## src/rtl/button_input_pkg.sv

```systemverilog
// Shared types and helpers for the pushbutton front end.
package button_input_pkg;

  // Colour FSM states
  typedef enum logic [1:0] {
    ST_IDLE     = 2'd0,
    ST_PRESS_DB = 2'd1,
    ST_PRESSED  = 2'd2,
    ST_REL_DB   = 2'd3
  } btn_state_t;

  // Default debounce length in clock cycles
  localparam int unsigned DEBOUNCE_CYCLES_DEF = 250000;

  // True when exactly one of the four colour bits is set
  function automatic logic is_onehot4(input logic [3:0] v);
    return (v != '0) && ((v & (v - 4'd1)) == '0);
  endfunction

  // Index of the set bit of a one-hot colour vector
  function automatic logic [1:0] encode4(input logic [3:0] v);
    logic [1:0] code;
    code = 2'd0;
    unique case (v)
      4'b0010: code = 2'd1;
      4'b0100: code = 2'd2;
      4'b1000: code = 2'd3;
      default: code = 2'd0;
    endcase
    return code;
  endfunction

endpackage

```

## src/rtl/button_input_debounce_bit.sv

```systemverilog
// Single-bit two-flop synchronizer plus debounce counter and stable level.
module debounce_bit
  import button_input_pkg::*;
#(
  parameter int unsigned DEBOUNCE_CYCLES = DEBOUNCE_CYCLES_DEF,
  parameter int unsigned CNT_W           = $clog2(DEBOUNCE_CYCLES + 1)
) (
  input  logic CLK,
  input  logic RST_N,
  input  logic din,
  output logic level
);

  localparam logic [CNT_W-1:0] CNT_LAST = CNT_W'(DEBOUNCE_CYCLES - 1);

  logic             sync_1;
  logic             sync_2;
  logic [CNT_W-1:0] cnt;

  // Bring the asynchronous pin into the clock domain
  always_ff @(posedge CLK or negedge RST_N) begin
    if (!RST_N) begin
      sync_1 <= 1'b0;
      sync_2 <= 1'b0;
    end else begin
      sync_1 <= din;
      sync_2 <= sync_1;
    end
  end

  // Flip the level after DEBOUNCE_CYCLES consecutive differing samples
  always_ff @(posedge CLK or negedge RST_N) begin
    if (!RST_N) begin
      cnt   <= '0;
      level <= 1'b0;
    end else if (sync_2 != level) begin
      if (cnt == CNT_LAST) begin
        level <= sync_2;
        cnt   <= '0;
      end else begin
        cnt <= cnt + CNT_W'(1);
      end
    end else begin
      cnt <= '0;
    end
  end

endmodule

```

## src/rtl/button_input.sv

```systemverilog
// Colour/start pushbutton front end: synchronize, debounce, encode.
module button_input
  import button_input_pkg::*;
#(
  parameter int unsigned DEBOUNCE_CYCLES = DEBOUNCE_CYCLES_DEF,
  parameter int unsigned CNT_W           = $clog2(DEBOUNCE_CYCLES + 1)
) (
  input  logic       CLK,
  input  logic       RST_N,
  input  logic [3:0] BTN,
  input  logic       BTN_START,
  output logic [1:0] OUT,
  output logic       OUT_VALID,
  output logic       START_GAME
);

  localparam logic [CNT_W-1:0] CNT_LAST = CNT_W'(DEBOUNCE_CYCLES - 1);

  logic [3:0]       sync_1;
  logic [3:0]       s;
  btn_state_t       state;
  logic [CNT_W-1:0] cnt;
  logic [1:0]       cand;
  logic [3:0]       cand_vec;

  assign cand_vec = 4'b0001 << cand;

  // Two-flop synchronizers for the colour vector
  always_ff @(posedge CLK or negedge RST_N) begin
    if (!RST_N) begin
      sync_1 <= '0;
      s      <= '0;
    end else begin
      sync_1 <= BTN;
      s      <= sync_1;
    end
  end

  // Colour FSM: debounce a single press, hold valid until debounced release
  always_ff @(posedge CLK or negedge RST_N) begin
    if (!RST_N) begin
      state     <= ST_IDLE;
      cnt       <= '0;
      cand      <= '0;
      OUT       <= '0;
      OUT_VALID <= 1'b0;
    end else begin
      case (state)
        ST_IDLE: begin
          if (is_onehot4(s)) begin
            cand  <= encode4(s);
            cnt   <= CNT_W'(1);
            state <= ST_PRESS_DB;
          end
        end
        ST_PRESS_DB: begin
          if (s == cand_vec) begin
            if (cnt == CNT_LAST) begin
              OUT       <= cand;
              OUT_VALID <= 1'b1;
              cnt       <= '0;
              state     <= ST_PRESSED;
            end else begin
              cnt <= cnt + CNT_W'(1);
            end
          end else begin
            cnt   <= '0;
            state <= ST_IDLE;
          end
        end
        ST_PRESSED: begin
          if (s == '0) begin
            cnt   <= CNT_W'(1);
            state <= ST_REL_DB;
          end
        end
        ST_REL_DB: begin
          if (s == '0) begin
            if (cnt == CNT_LAST) begin
              OUT_VALID <= 1'b0;
              cnt       <= '0;
              state     <= ST_IDLE;
            end else begin
              cnt <= cnt + CNT_W'(1);
            end
          end else begin
            cnt   <= '0;
            state <= ST_PRESSED;
          end
        end
        default: begin
          cnt   <= '0;
          state <= ST_IDLE;
        end
      endcase
    end
  end

  debounce_bit #(
    .DEBOUNCE_CYCLES(DEBOUNCE_CYCLES),
    .CNT_W          (CNT_W)
  ) u_start_db (
    .CLK  (CLK),
    .RST_N(RST_N),
    .din  (BTN_START),
    .level(START_GAME)
  );

endmodule

```

## config.mk

```make
export PLATFORM = ihp-sg13g2
export DESIGN_NAME = button_input
export DESIGN_NICKNAME = d
export VERILOG_FILES = /design/src/rtl/button_input_pkg.sv /design/src/rtl/button_input_debounce_bit.sv /design/src/rtl/button_input.sv
export SDC_FILE = /design/constraint.sdc
export NUM_CORES = 1
export LEC_CHECK = 0
export BUFFER_PORTS_ARGS = -buffer_cell sg13g2_buf_2
export CORE_MARGIN = 25
export CORE_UTILIZATION = 55
export DETAILED_ROUTE_END_ITERATION = 16
export GPL_TIMING_DRIVEN = 0
export PLACE_DENSITY = 0.78
export SLEW_MARGIN = 0
export SYNTH_ARGS = -nofsm -noshare
export SYNTH_HDL_FRONTEND = slang
export SYNTH_SLANG_ARGS = --single-unit
export TNS_END_PERCENT = 100
```

## constraint.sdc

```tcl
create_clock -name CLK -period 1.3 [get_ports CLK]
set_input_delay 0.13 -clock CLK [delete_from_list [all_inputs] [get_ports CLK]]
set_output_delay 0.13 -clock CLK [all_outputs]
set_load 0.02 [all_outputs]
```

## ihp-sg13g2_excerpts/config.mk

```make
# Some lines of ihp-sg13g2/config.mk
# The design's config.mk overrides what is set with ?=.
export DONT_USE_CELLS += \
sg13g2_lgcp_1 \
sg13g2_sighold \
sg13g2_slgcp_1 \
sg13g2_dfrbp_2
export CORE_MARGIN ?= 17.5
export PLACE_DENSITY ?= 0.65
export MIN_ROUTING_LAYER    ?= Metal2
export MAX_ROUTING_LAYER    ?= Metal5
```

## ihp-sg13g2_excerpts/tech.lef

```lef
# Some lines of ihp-sg13g2/lef/sg13g2_tech.lef
LAYER Metal2
  TYPE ROUTING ;
  DIRECTION VERTICAL ;
  PITCH 0.48 ;
  WIDTH 0.20 ;
END Metal2
LAYER Metal3
  TYPE ROUTING ;
  DIRECTION HORIZONTAL ;
  PITCH 0.42 ;
  WIDTH 0.20 ;
END Metal3
LAYER Metal4
  TYPE ROUTING ;
  DIRECTION VERTICAL ;
  PITCH 0.48 ;
  WIDTH 0.20 ;
END Metal4
LAYER Metal5
  TYPE ROUTING ;
  DIRECTION HORIZONTAL ;
  PITCH 0.42 ;
  WIDTH 0.20 ;
END Metal5
# Some lines of ihp-sg13g2/lef/sg13g2_stdcell.lef
SITE CoreSite
  CLASS CORE ;
  SIZE 0.48 BY 3.78 ;
END CoreSite
```

## ihp-sg13g2_excerpts/setRC.tcl

```tcl
# Some lines of ihp-sg13g2/setRC.tcl
# kohm/um and pF/um, for estimates until the routed wires are extracted.
set_layer_rc -layer Metal2 -resistance 2.53519E-03 -capacitance 1.69121E-04
set_layer_rc -layer Metal3 -resistance 1.54329E-03 -capacitance 1.82832E-04
set_layer_rc -layer Metal4 -resistance 6.31424E-04 -capacitance 1.66454E-04
set_layer_rc -layer Metal5 -resistance 6.84051E-04 -capacitance 8.57431E-05
set_wire_rc -signal -resistance 2.07259E-03 -capacitance 1.73072E-04
set_wire_rc -clock -resistance 2.48603E-03 -capacitance 1.44812E-04
```

## ihp-sg13g2_excerpts/cells.lib

```liberty
/* An excerpt, not the whole library; the values are those that the flow read. It holds, for a
   selection of cell families, the type with the most total area after synthesis (run 1). Some cells
   of the worst setup path after synthesis (run 1) are included. Delay tables are given for some
   arcs of that path, cut to the rows and columns near its slews and loads. Of an arc's conditions,
   only those that set its delay on the path are kept. The other tables are samples, cut to their
   first index points. Everything else is left out. */
/* ihp-sg13g2/lib/sg13g2_stdcell_typ_1p20V_25C.lib */
library (sg13g2_stdcell_typ_1p20V_25C) {
  delay_model : table_lookup;
  capacitive_load_unit (1,pf);
  leakage_power_unit : "1pW";
  time_unit : "1ns";
  voltage_unit : "1V";
  nom_temperature : 25;
  nom_voltage : 1.2;
  operating_conditions (sg13g2_stdcell_typ_1p20V_25C) {
    process : 1;
    temperature : 25;
    voltage : 1.2;
  }
  lu_table_template (TIMING_DELAY_7x7ds1) {
    variable_1 : input_net_transition;
    variable_2 : total_output_net_capacitance;
  }
  power_lut_template (passive_POWER_7x1ds1) {
    variable_1 : input_transition_time;
  }
  cell (sg13g2_buf_8) {
    area : 23.5872;
    pin (X) {
      direction : "output";
      function : "A";
      timing () {
        related_pin : "A";
        timing_sense : positive_unate;
        timing_type : combinational;
        cell_rise (TIMING_DELAY_7x7ds1) {
          index_1 ("0.0186, 0.0966, 0.174");
          index_2 ("0.001, 0.1872");
          values ( \
            "0.0558704, 0.128711", \
            "0.0936785, 0.167695", \
            "0.118276, 0.194256" \
          );
        }
      }
    }
    pin (A) {
      direction : "input";
      capacitance : 0.00856578;
    }
  }
  cell (sg13g2_dfrbpq_1) {
    area : 48.9888;
    cell_leakage_power : 510.516;
    pin (Q) {
      direction : "output";
      function : "IQ";
      timing () {
        related_pin : "CLK";
        timing_sense : non_unate;
        timing_type : rising_edge;
        cell_rise (TIMING_DELAY_7x7ds1) {
          index_1 ("0.0186, 0.0966, 0.174");
          index_2 ("0.001, 0.0234");
          values ( \
            "0.156312, 0.221556", \
            "0.193883, 0.259702", \
            "0.219552, 0.28525" \
          );
        }
      }
    }
    pin (CLK) {
      direction : "input";
      capacitance : 0.00276968;
      internal_power () {
        rise_power (passive_POWER_7x1ds1) {
          index_1 ("0.0186, 0.0966, 0.174");
          values ( \
            "0.0110468, 0.0106605, 0.0106869" \
          );
        }
      }
    }
    pin (D) {
      direction : "input";
      capacitance : 0.00141962;
    }
    pin (RESET_B) {
      direction : "input";
      capacitance : 0.00508666;
    }
    ff (IQ,IQN) {
      clear : "RESET_B'";
      clocked_on : "CLK";
      next_state : "D";
    }
  }
  cell (sg13g2_nand2_1) {
    area : 7.2576;
    cell_leakage_power : 81.2456;
    pin (Y) {
      direction : "output";
      function : "!(A*B)";
    }
    pin (A) {
      direction : "input";
      capacitance : 0.00288593;
    }
    pin (B) {
      direction : "input";
      capacitance : 0.00297812;
    }
  }
  cell (sg13g2_nand4_1) {
    area : 10.8864;
    pin (Y) {
      direction : "output";
      function : "!(A*B*C*D)";
      timing () {
        related_pin : "B";
        timing_sense : negative_unate;
        timing_type : combinational;
        cell_fall (TIMING_DELAY_7x7ds1) {
          index_1 ("0.0186, 0.0966");
          index_2 ("0.001, 0.0234, 0.039");
          values ( \
            "0.0712232, 0.249198, 0.371532", \
            "0.0971045, 0.281225, 0.404159" \
          );
        }
      }
    }
    pin (A) {
      direction : "input";
      capacitance : 0.00287103;
    }
    pin (B) {
      direction : "input";
      capacitance : 0.00301034;
    }
    pin (C) {
      direction : "input";
      capacitance : 0.00302907;
    }
    pin (D) {
      direction : "input";
      capacitance : 0.00299934;
    }
  }
  cell (sg13g2_nor2_1) {
    area : 7.2576;
    cell_leakage_power : 82.9235;
    pin (Y) {
      direction : "output";
      function : "!(A+B)";
    }
    pin (A) {
      direction : "input";
      capacitance : 0.00304068;
    }
    pin (B) {
      direction : "input";
      capacitance : 0.00291906;
    }
  }
  cell (sg13g2_nor2_2) {
    area : 10.8864;
    pin (Y) {
      direction : "output";
      function : "!(A+B)";
      timing () {
        related_pin : "B";
        timing_sense : negative_unate;
        timing_type : combinational;
        cell_rise (TIMING_DELAY_7x7ds1) {
          index_1 ("0.0186, 0.0966, 0.174");
          index_2 ("0.001, 0.0234");
          values ( \
            "0.0310609, 0.0993172", \
            "0.0515849, 0.133242", \
            "0.062146, 0.161613" \
          );
        }
      }
    }
    pin (A) {
      direction : "input";
      capacitance : 0.00580332;
    }
    pin (B) {
      direction : "input";
      capacitance : 0.00560432;
    }
  }
  cell (sg13g2_o21ai_1) {
    area : 9.072;
    cell_leakage_power : 126.64;
    pin (Y) {
      direction : "output";
      function : "!((A1+A2)*B1)";
    }
    pin (A1) {
      direction : "input";
      capacitance : 0.00337155;
    }
    pin (A2) {
      direction : "input";
      capacitance : 0.0033406;
    }
    pin (B1) {
      direction : "input";
      capacitance : 0.00320963;
    }
  }
  cell (sg13g2_xnor2_1) {
    area : 14.5152;
    cell_leakage_power : 194.767;
    pin (Y) {
      direction : "output";
      function : "!(A^B)";
    }
    pin (A) {
      direction : "input";
      capacitance : 0.00562179;
    }
    pin (B) {
      direction : "input";
      capacitance : 0.00508831;
    }
  }
  cell (sg13g2_xor2_1) {
    area : 14.5152;
    pin (X) {
      direction : "output";
      function : "(A^B)";
      timing () {
        related_pin : "B";
        timing_sense : positive_unate;
        timing_type : combinational;
        when : "!A";
        cell_fall (TIMING_DELAY_7x7ds1) {
          index_1 ("0.0186, 0.0966, 0.174");
          index_2 ("0.001, 0.0234, 0.039");
          values ( \
            "0.0809645, 0.141876, 0.177067", \
            "0.112178, 0.174534, 0.210026", \
            "0.133433, 0.197358, 0.233275" \
          );
        }
      }
    }
    pin (A) {
      direction : "input";
      capacitance : 0.00574527;
    }
    pin (B) {
      direction : "input";
      capacitance : 0.00513561;
    }
  }
}
```

# ---- The excerpt's cells in the synthesized netlist (run 1)
# cell n area_um2
set synth_cells_by_type {}
lappend synth_cells_by_type {dfrbpq_1 54 2645.4}
lappend synth_cells_by_type {nor2_1 38 275.8}
lappend synth_cells_by_type {nand2_1 35 254.0}
lappend synth_cells_by_type {nand4_1 16 174.2}
lappend synth_cells_by_type {xnor2_1 12 174.2}
lappend synth_cells_by_type {o21ai_1 18 163.3}
lappend synth_cells_by_type {xor2_1 8 116.1}
lappend synth_cells_by_type {buf_8 1 23.6}
lappend synth_cells_by_type {nor2_2 1 10.9}
lappend synth_cells_by_type {{types not in the excerpt (20)} 127 1238.9}
lappend synth_cells_by_type {{all cells} 310 5076.4}

# ---- Cell delays on the worst setup path before layout (run 1)
# No wires, ideal clock.
dict set report synth_launch {
  path_kind {reg-to-reg}
  launch_clk_at_ns 0.0000
}
# cell pins edge_in_out input_transition_ns load_cap_pF arc_delay_ns
set synth_path_arcs {}
lappend synth_path_arcs {dfrbpq_1 CLK->Q rise->rise 0.0000 0.0138 0.1847}
lappend synth_path_arcs {and4_1 B->X rise->rise 0.0665 0.0087 0.1744}
lappend synth_path_arcs {buf_8 A->X rise->rise 0.0610 0.0228 0.0850}
lappend synth_path_arcs {nand4_1 B->Y rise->fall 0.0268 0.0228 0.2478}
lappend synth_path_arcs {nor4_2 B->Y fall->rise 0.2780 0.0144 0.2494}
lappend synth_path_arcs {nand3_1 C->Y rise->fall 0.1978 0.0050 0.1313}
lappend synth_path_arcs {xor2_1 B->X fall->fall 0.0803 0.0055 0.1180}
lappend synth_path_arcs {nor2_2 B->Y fall->rise 0.0623 0.0014 0.0440}
dict set report synth_path_end {
  arrival_time_ns 1.2346
  t_required_ns 1.1801
  slack_ns -0.0544
}

==> results of run 1 <==
## critical path, stage by stage (launching register included)
cell and delay (ns):
dfrbpq_2 0.20, buf_8 0.08, buf_1 0.07, xor2_1 0.11
nand2b_1 0.07, a221oi_1 0.18, nor2_1 0.09, buf_2 0.11
buf_8 0.09, or3_1 0.15, a21oi_2 0.06
## Yosys cell counts
master,number
nand3b_1,1
inv_1,14
nor3_1,5
buf_2,2
a22oi_1,9
nand2b_1,11
nor4_2,1
buf_1,11
nand3_1,16
dfrbpq_1,54
or4_1,1
a21o_1,7
nand4_1,16
nor4_1,9
xor2_1,8
and2_1,4
and4_1,2
nor2_1,38
or2_1,13
nand2_1,35
buf_8,1
a221oi_1,3
mux2_1,4
a21oi_1,10
o21ai_1,18
nor2_2,1
xnor2_1,12
and3_1,1
or3_1,3
## report_power, final
group          internal [mW]  switching (mW)
clock network          0.260           0.353
logic                  0.186           0.273
registers               2.34          0.0511
## cell families after synthesis
family	share of synthesized area, %
muxes	1.430
buffers and inverters	3.896
xor gates and xnor gates	5.719
and+or+nand+nor	27.31
DFF	52.11
AOI/OAI and AO/OA	9.536
## what timing repair did
action | in CTS | in global routing
hold endpoints to repair | 5 | 0
setup buffers | 23 | 20
resized for setup | 33 | 31
hold buffers | 5 | 0
setup endpoints to repair | 27 | 29
pin swaps | 21 | 17
## worst paths after layout
path	endpoint	slack, ns	cells past startpoint	from
max	cnt[14]	-0.006	10	s[3]
min	u_start_db.sync_2	0.20	0	u_start_db.sync_1
max reg2reg	cnt[14]	-0.006	10	s[3]
min reg2reg	u_start_db.sync_2	0.20	0	u_start_db.sync_1
max in group asynchronous	u_start_db.cnt[16]	0.51	4	RST_N
min in group asynchronous	cnt[15]	0.23	2	RST_N
## routing by layer
| layer | GRT usage [%] | vias up | share of wire (%) |
|---|---|---|---|
| Metal2 | 15.23 | 1111 | 56 |
| Metal1 | - | 1282 | - |
| Metal4 | 0 | 2 | 3.8 |
| Metal3 | 8.127 | 63 | 40 |
| Metal5 | 0 | - | 0.011 |
## sequential cells by signal, summed over array words and instances, names as in the netlist
name and cells:
u_start_db.sync_2 1, cand 2, sync_1 4, u_start_db.cnt 18
s 4, state 2, u_start_db.sync_1 1, u_start_db.level 1
cnt 18, OUT 2, OUT_VALID 1
## final cells by class
class | instances | area [um2]
fill | 412 | 2930
timing repair buffer | 76 | 729.4
buffer | 10 | 119.8
clock inverter | 2 | 10.89
sequential | 54 | 2673
clock buffer | 9 | 130.6
inverter | 14 | 76.20
multi-input combinational | 228 | 2357
==> run_results.csv, run 1 <==
group,metric,value,unit
floorplanning,dieArea,0.02134,mm2
cts,cts_buffer_depth,2,
run,maxCapViolations,0,
finish,final_common_cell,"buf_1",
synthesis,avgSynthCellArea,16.38,um2
timing,max-slew-margin-rel,90.21,%
timing,clock.fmax,765.4,MHz
hold_path,min_path_type,"flop to flop",
detailed_routing,drt_iter0_drc,215,
critical_path,critPathMaxFanout,8,
finish,layout_common_cells,"52 x buf_1, 39 x dfrbpq_1, 35 x nor2_1, 32 x nand2_1, 19 x buf_2",
detailed_routing,antenna_left,0,
cts,cts_buffers,9,
timing,fin_crit_sh,100.5,%
cts,cts_max_level,3,
power_and_ir_drop,power_density,567.5,mW/mm2
timing,finalHoldViolations,0,
timing,drv_fanout,0,
cts,clkTransAtPathRegs,0.06,ns
power_and_ir_drop,power.leakage,222.5,nW
finish,n_antenna_cell,0,
finish,fin_area,0.006096,mm2
floorplanning,die_w,146.1,um
floorplanning,die_y,146.1,um
status,status,"finished, violations left",
place,numPortBuffers,10,
global_route,grt_start_max_net_pins,9,
synthesis,synth_area,0.005077,mm2
timing,rsz0062_at_grt,"yes",
finish,final_util,67.54,%
synthesis,syn_nets,317,
power_and_ir_drop,finalPower,3.459,mW
timing,fin_tns_setup,-0.006441,ns
finish,final_cells,393,
detailed_routing,viasPerCell,6.254,
finish,final_nets,400,
timing,whs,0.1964,ns
floorplanning,placementRows,25,
finish,area_delta_synth_final,20.09,%
cts,cts_root_buffer,"buf_4",
timing,drv_slew,0,
synthesis,ys.warnings.count,1,
synthesis,yosys-top-cells-area,"dfrbpq_1 52%, nor2_1 5.4%, nand2_1 5.0%",
critical_path,critical_path_class,"flop to flop",
critical_path,crit_path_end_kind,"flop",
critical_path,required,1.42,ns
status,violations,"setup timing",
timing,setup_viol,1,
detailed_routing,route.final.wire_length,8915,um
power_and_ir_drop,peakVddDrop,0.004706,V
synthesis,synth_top_area_share,52.11,%
place,dp_slack,-0.3063,ns
finish,drive_gt1_share,19.08,%
critical_path,worstSetupStartpointType,"flop",
detailed_routing,wl_per_cell,22.68,um
cts,cts_tree,"built",
global_route,grt_pass1_vias,2381,
cts,cts_sinks,54,
timing,period_needed,1.306,ns
global_route,grt_usage,5.630,%
place,gp_congestion,0.4531,
timing,fin_ws,-0.006441,ns
global_route,grt_pass1_wl,14080,um
place,place_area,0.005298,mm2
place,place_hpwl,5884,um
floorplanning,n_tap_cell,0,
synthesis,seq_area_frac_synth,52.11,%
floorplanning,pin_count,11,
synthesis,syn-instance-count,310,
detailed_routing,dr_wl_metal3,3572,um
floorplanning,start_util,56.24,%
timing,tightest_slew,0.2455,ns
detailed_routing,drt_first_pass_iters,4,
cts,clk_latency,0.23,ns
detailed_routing,wl_metal4,336,um
detailed_routing,drc,0,
floorplanning,core,0.009027,mm2
synthesis,synth_cell_type_count,29,
place,dp_cells,338,
detailed_routing,wl_metal2,5005,um
global_route,overflow,0,
synthesis,synth_top_area_cell,"dfrbpq_1",
critical_path,cp.arrival,1.42,ns
synthesis,synth_seq_cells,54,
global_route,antenna_found_initial,0,
timing,fin_worst_skew,0.01091,ns
detailed_routing,num_vias,2458,
Power figures use the tool's default switching activity.
==> run 2: changes to the inputs <==
--- a/config.mk
+++ b/config.mk
@@ -10,9 +10,9 @@
 export CORE_UTILIZATION = 55
 export DETAILED_ROUTE_END_ITERATION = 16
 export GPL_TIMING_DRIVEN = 0
+export MAX_ROUTING_LAYER = Metal4
 export PLACE_DENSITY = 0.78
 export SLEW_MARGIN = 0
 export SYNTH_ARGS = -nofsm -noshare
 export SYNTH_HDL_FRONTEND = slang
 export SYNTH_SLANG_ARGS = --single-unit
-export TNS_END_PERCENT = 100
==> run 2 against run 1 <==
  * The flow still finishes with violations (setup timing)
  * Combinational power about the same
  * Cell count did not move
  * Fmax hardly changed
  * Wire length grew 0.26%
  * Via count down 0.69%
  * Clock skew down 0.00050 ns
  * Clock power shrank 0.7%
  * Die area unchanged
  * Non-clock buffer count unchanged
  * Register-to-register slack hardly changed
  * First-iteration DRC count is 21% higher
  * Critical endpoint unchanged
  * Highest routed layer is now Metal4
==> run_results.csv, run 2 (same netlist as run 1, synthesis figures left out) <==
group,metric,value,unit
cts,clkTransAtPathRegs,0.06,ns
timing,drv_fanout,0,
finish,final_cells,393,
global_route,grt_usage,7.844,%
global_route,grt_start_max_net_pins,9,
global_route,grt_pass1_wl,14170,um
power_and_ir_drop,peakVddDrop,0.004720,V
detailed_routing,viasPerCell,6.211,
run,maxCapViolations,0,
cts,cts_buffer_depth,2,
place,gp_congestion,0.5532,
timing,max-slew-margin-rel,90.27,%
cts,cts_sinks,54,
timing,fin_ws,-0.006188,ns
status,status,"finished, violations left",
cts,cts_max_level,3,
timing,setup_viol,1,
timing,tightest_slew,0.2441,ns
critical_path,crit_path_end_kind,"flop",
critical_path,critPathMaxFanout,8,
floorplanning,placementRows,25,
critical_path,critical_path_class,"flop to flop",
critical_path,cp.arrival,1.42,ns
critical_path,cp_cell_sequence,"buf_8 > buf_1 > xor2_1 > nand2b_1 > a221oi_1 > nor2_1 > buf_2 > buf_8 > or3_1 > a21oi_2",
global_route,grt_pass1_vias,2368,
timing,fin_worst_skew,0.01041,ns
place,place_hpwl,5884,um
power_and_ir_drop,power.leakage,222.5,nW
finish,layout_common_cells,"52 x buf_1, 39 x dfrbpq_1, 35 x nor2_1, 32 x nand2_1, 19 x buf_2",
floorplanning,n_tap_cell,0,
detailed_routing,wl_per_cell,22.74,um
detailed_routing,drt_first_pass_iters,4,
floorplanning,die_w,146.1,um
floorplanning,pin_count,11,
timing,clock.fmax,765.6,MHz
finish,n_antenna_cell,0,
global_route,grtUsagemetal4,0,%
detailed_routing,drc,0,
status,violations,"setup timing",
timing,finalHoldViolations,0,
critical_path,worstSetupStartpointType,"flop",
critical_path,cp_common_cell,"buf_8",
finish,reg.largest.list,"cnt (18), u_start_db.cnt (18)",
detailed_routing,num_vias,2441,
cts,cts_root_buffer,"buf_4",
global_route,antenna_found_initial,0,
hold_path,min_path_type,"flop to flop",
timing,drv_slew,0,
finish,final_common_cell,"buf_1",
global_route,metal2_usage,15.36,%
timing,rsz0062_at_grt,"yes",
floorplanning,dieArea,0.02134,mm2
place,numPortBuffers,10,
finish,final_nets,400,
detailed_routing,drt_iter0_drc,261,
finish,area_delta_synth_final,20.09,%
cts,cts_buffers,9,
critical_path,slowest_stage,"dfrbpq_2",
finish,drive_gt1_share,19.08,%
timing,period_needed,1.306,ns
floorplanning,die_y,146.1,um
floorplanning,start_util,56.24,%
cts,clk_latency,0.23,ns
cts,cts_tree,"built",
timing,whs,0.1964,ns
critical_path,required,1.42,ns
timing,fin_crit_sh,100.5,%
detailed_routing,route.final.wire_length,8938,um
detailed_routing,antenna_left,0,
place,dp_cells,338,
global_route,busiest_layer,"Metal2",
power_and_ir_drop,power_density,566.8,mW/mm2
global_route,grt.metal3_usage,8.094,%
global_route,overflow,0,
floorplanning,core,0.009027,mm2
critical_path,cpPeakStageDelay,0.20,ns
run 2: cell counts in the layout (fill, tap and decap cells not counted):
Identical to the previous run, type by type.
run 2: repair_timing:
action / CTS / global route
hold endpoints to repair: 5 / 0
setup buffers: 23 / 20
pin swaps: 21 / 17
gates resized for setup: 33 / 31
hold buffers: 5 / 0
setup endpoints to repair: 27 / 29
run 2: final cells by class:
type,count,area [um2]
Clock inverter,2,10.89
Inverter,14,76.20
Buffer,10,119.8
Timing Repair Buffer,76,729.4
Clock buffer,9,130.6
Multi-Input combinational cell,228,2357
Sequential cell,54,2673
Fill cell,412,2930
run 2: critical path: cells and delay by family, from the launching register on:
kind | cells | cell delay, ns
xor gates and xnor gates | 1 | 0.11
DFF | 1 | 0.20
AOI/OAI and AO/OA | 2 | 0.24
buffers and inverters | 4 | 0.35
and+or+nand+nor | 3 | 0.31
run 2: power by group:
part	switching, mW	internal (mW)
sequential	0.0510	2.34
combinational	0.273	0.186
clock	0.349	0.260
total	0.673	2.78
run 2: per-layer routing:
metal / wire length [um] / vias to the layer above
Metal5: 0 / -
Metal1: - / 1281
Metal4: 384 / 0
Metal2: 4963 / 1100
Metal3: 3590 / 60
run 2: path summary, 6_finish.rpt:
path                                    from                  to  slack, ns  cells past startpoint
min in group asynchronous              RST_N             cnt[15]       0.23                      2
hold / removal             u_start_db.sync_1   u_start_db.sync_2       0.20                      0
setup reg to reg                        s[3]             cnt[14]     -0.006                     10
setup / recovery                        s[3]             cnt[14]     -0.006                     10
hold reg to reg            u_start_db.sync_1   u_start_db.sync_2       0.20                      0
max in group asynchronous              RST_N  u_start_db.cnt[16]       0.51                      4
run 2: stage by stage:
step	area [um2]	power (mW)	util, %	setup slack (ns)	setup TNS [ns]
CTS	5815	3.393	64.42	0.001501	0
floorplan	5077	2.610	-	-0.01017	-0.01017
finish	6096	3.455	67.54	-0.006188	-0.006188
global route	6096	3.587	67.54	-0.1071	-0.6811
global placement	5167	2.700	57.25	-0.1790	-1.594
detailed placement	5298	2.746	58.69	-0.3063	-4.043
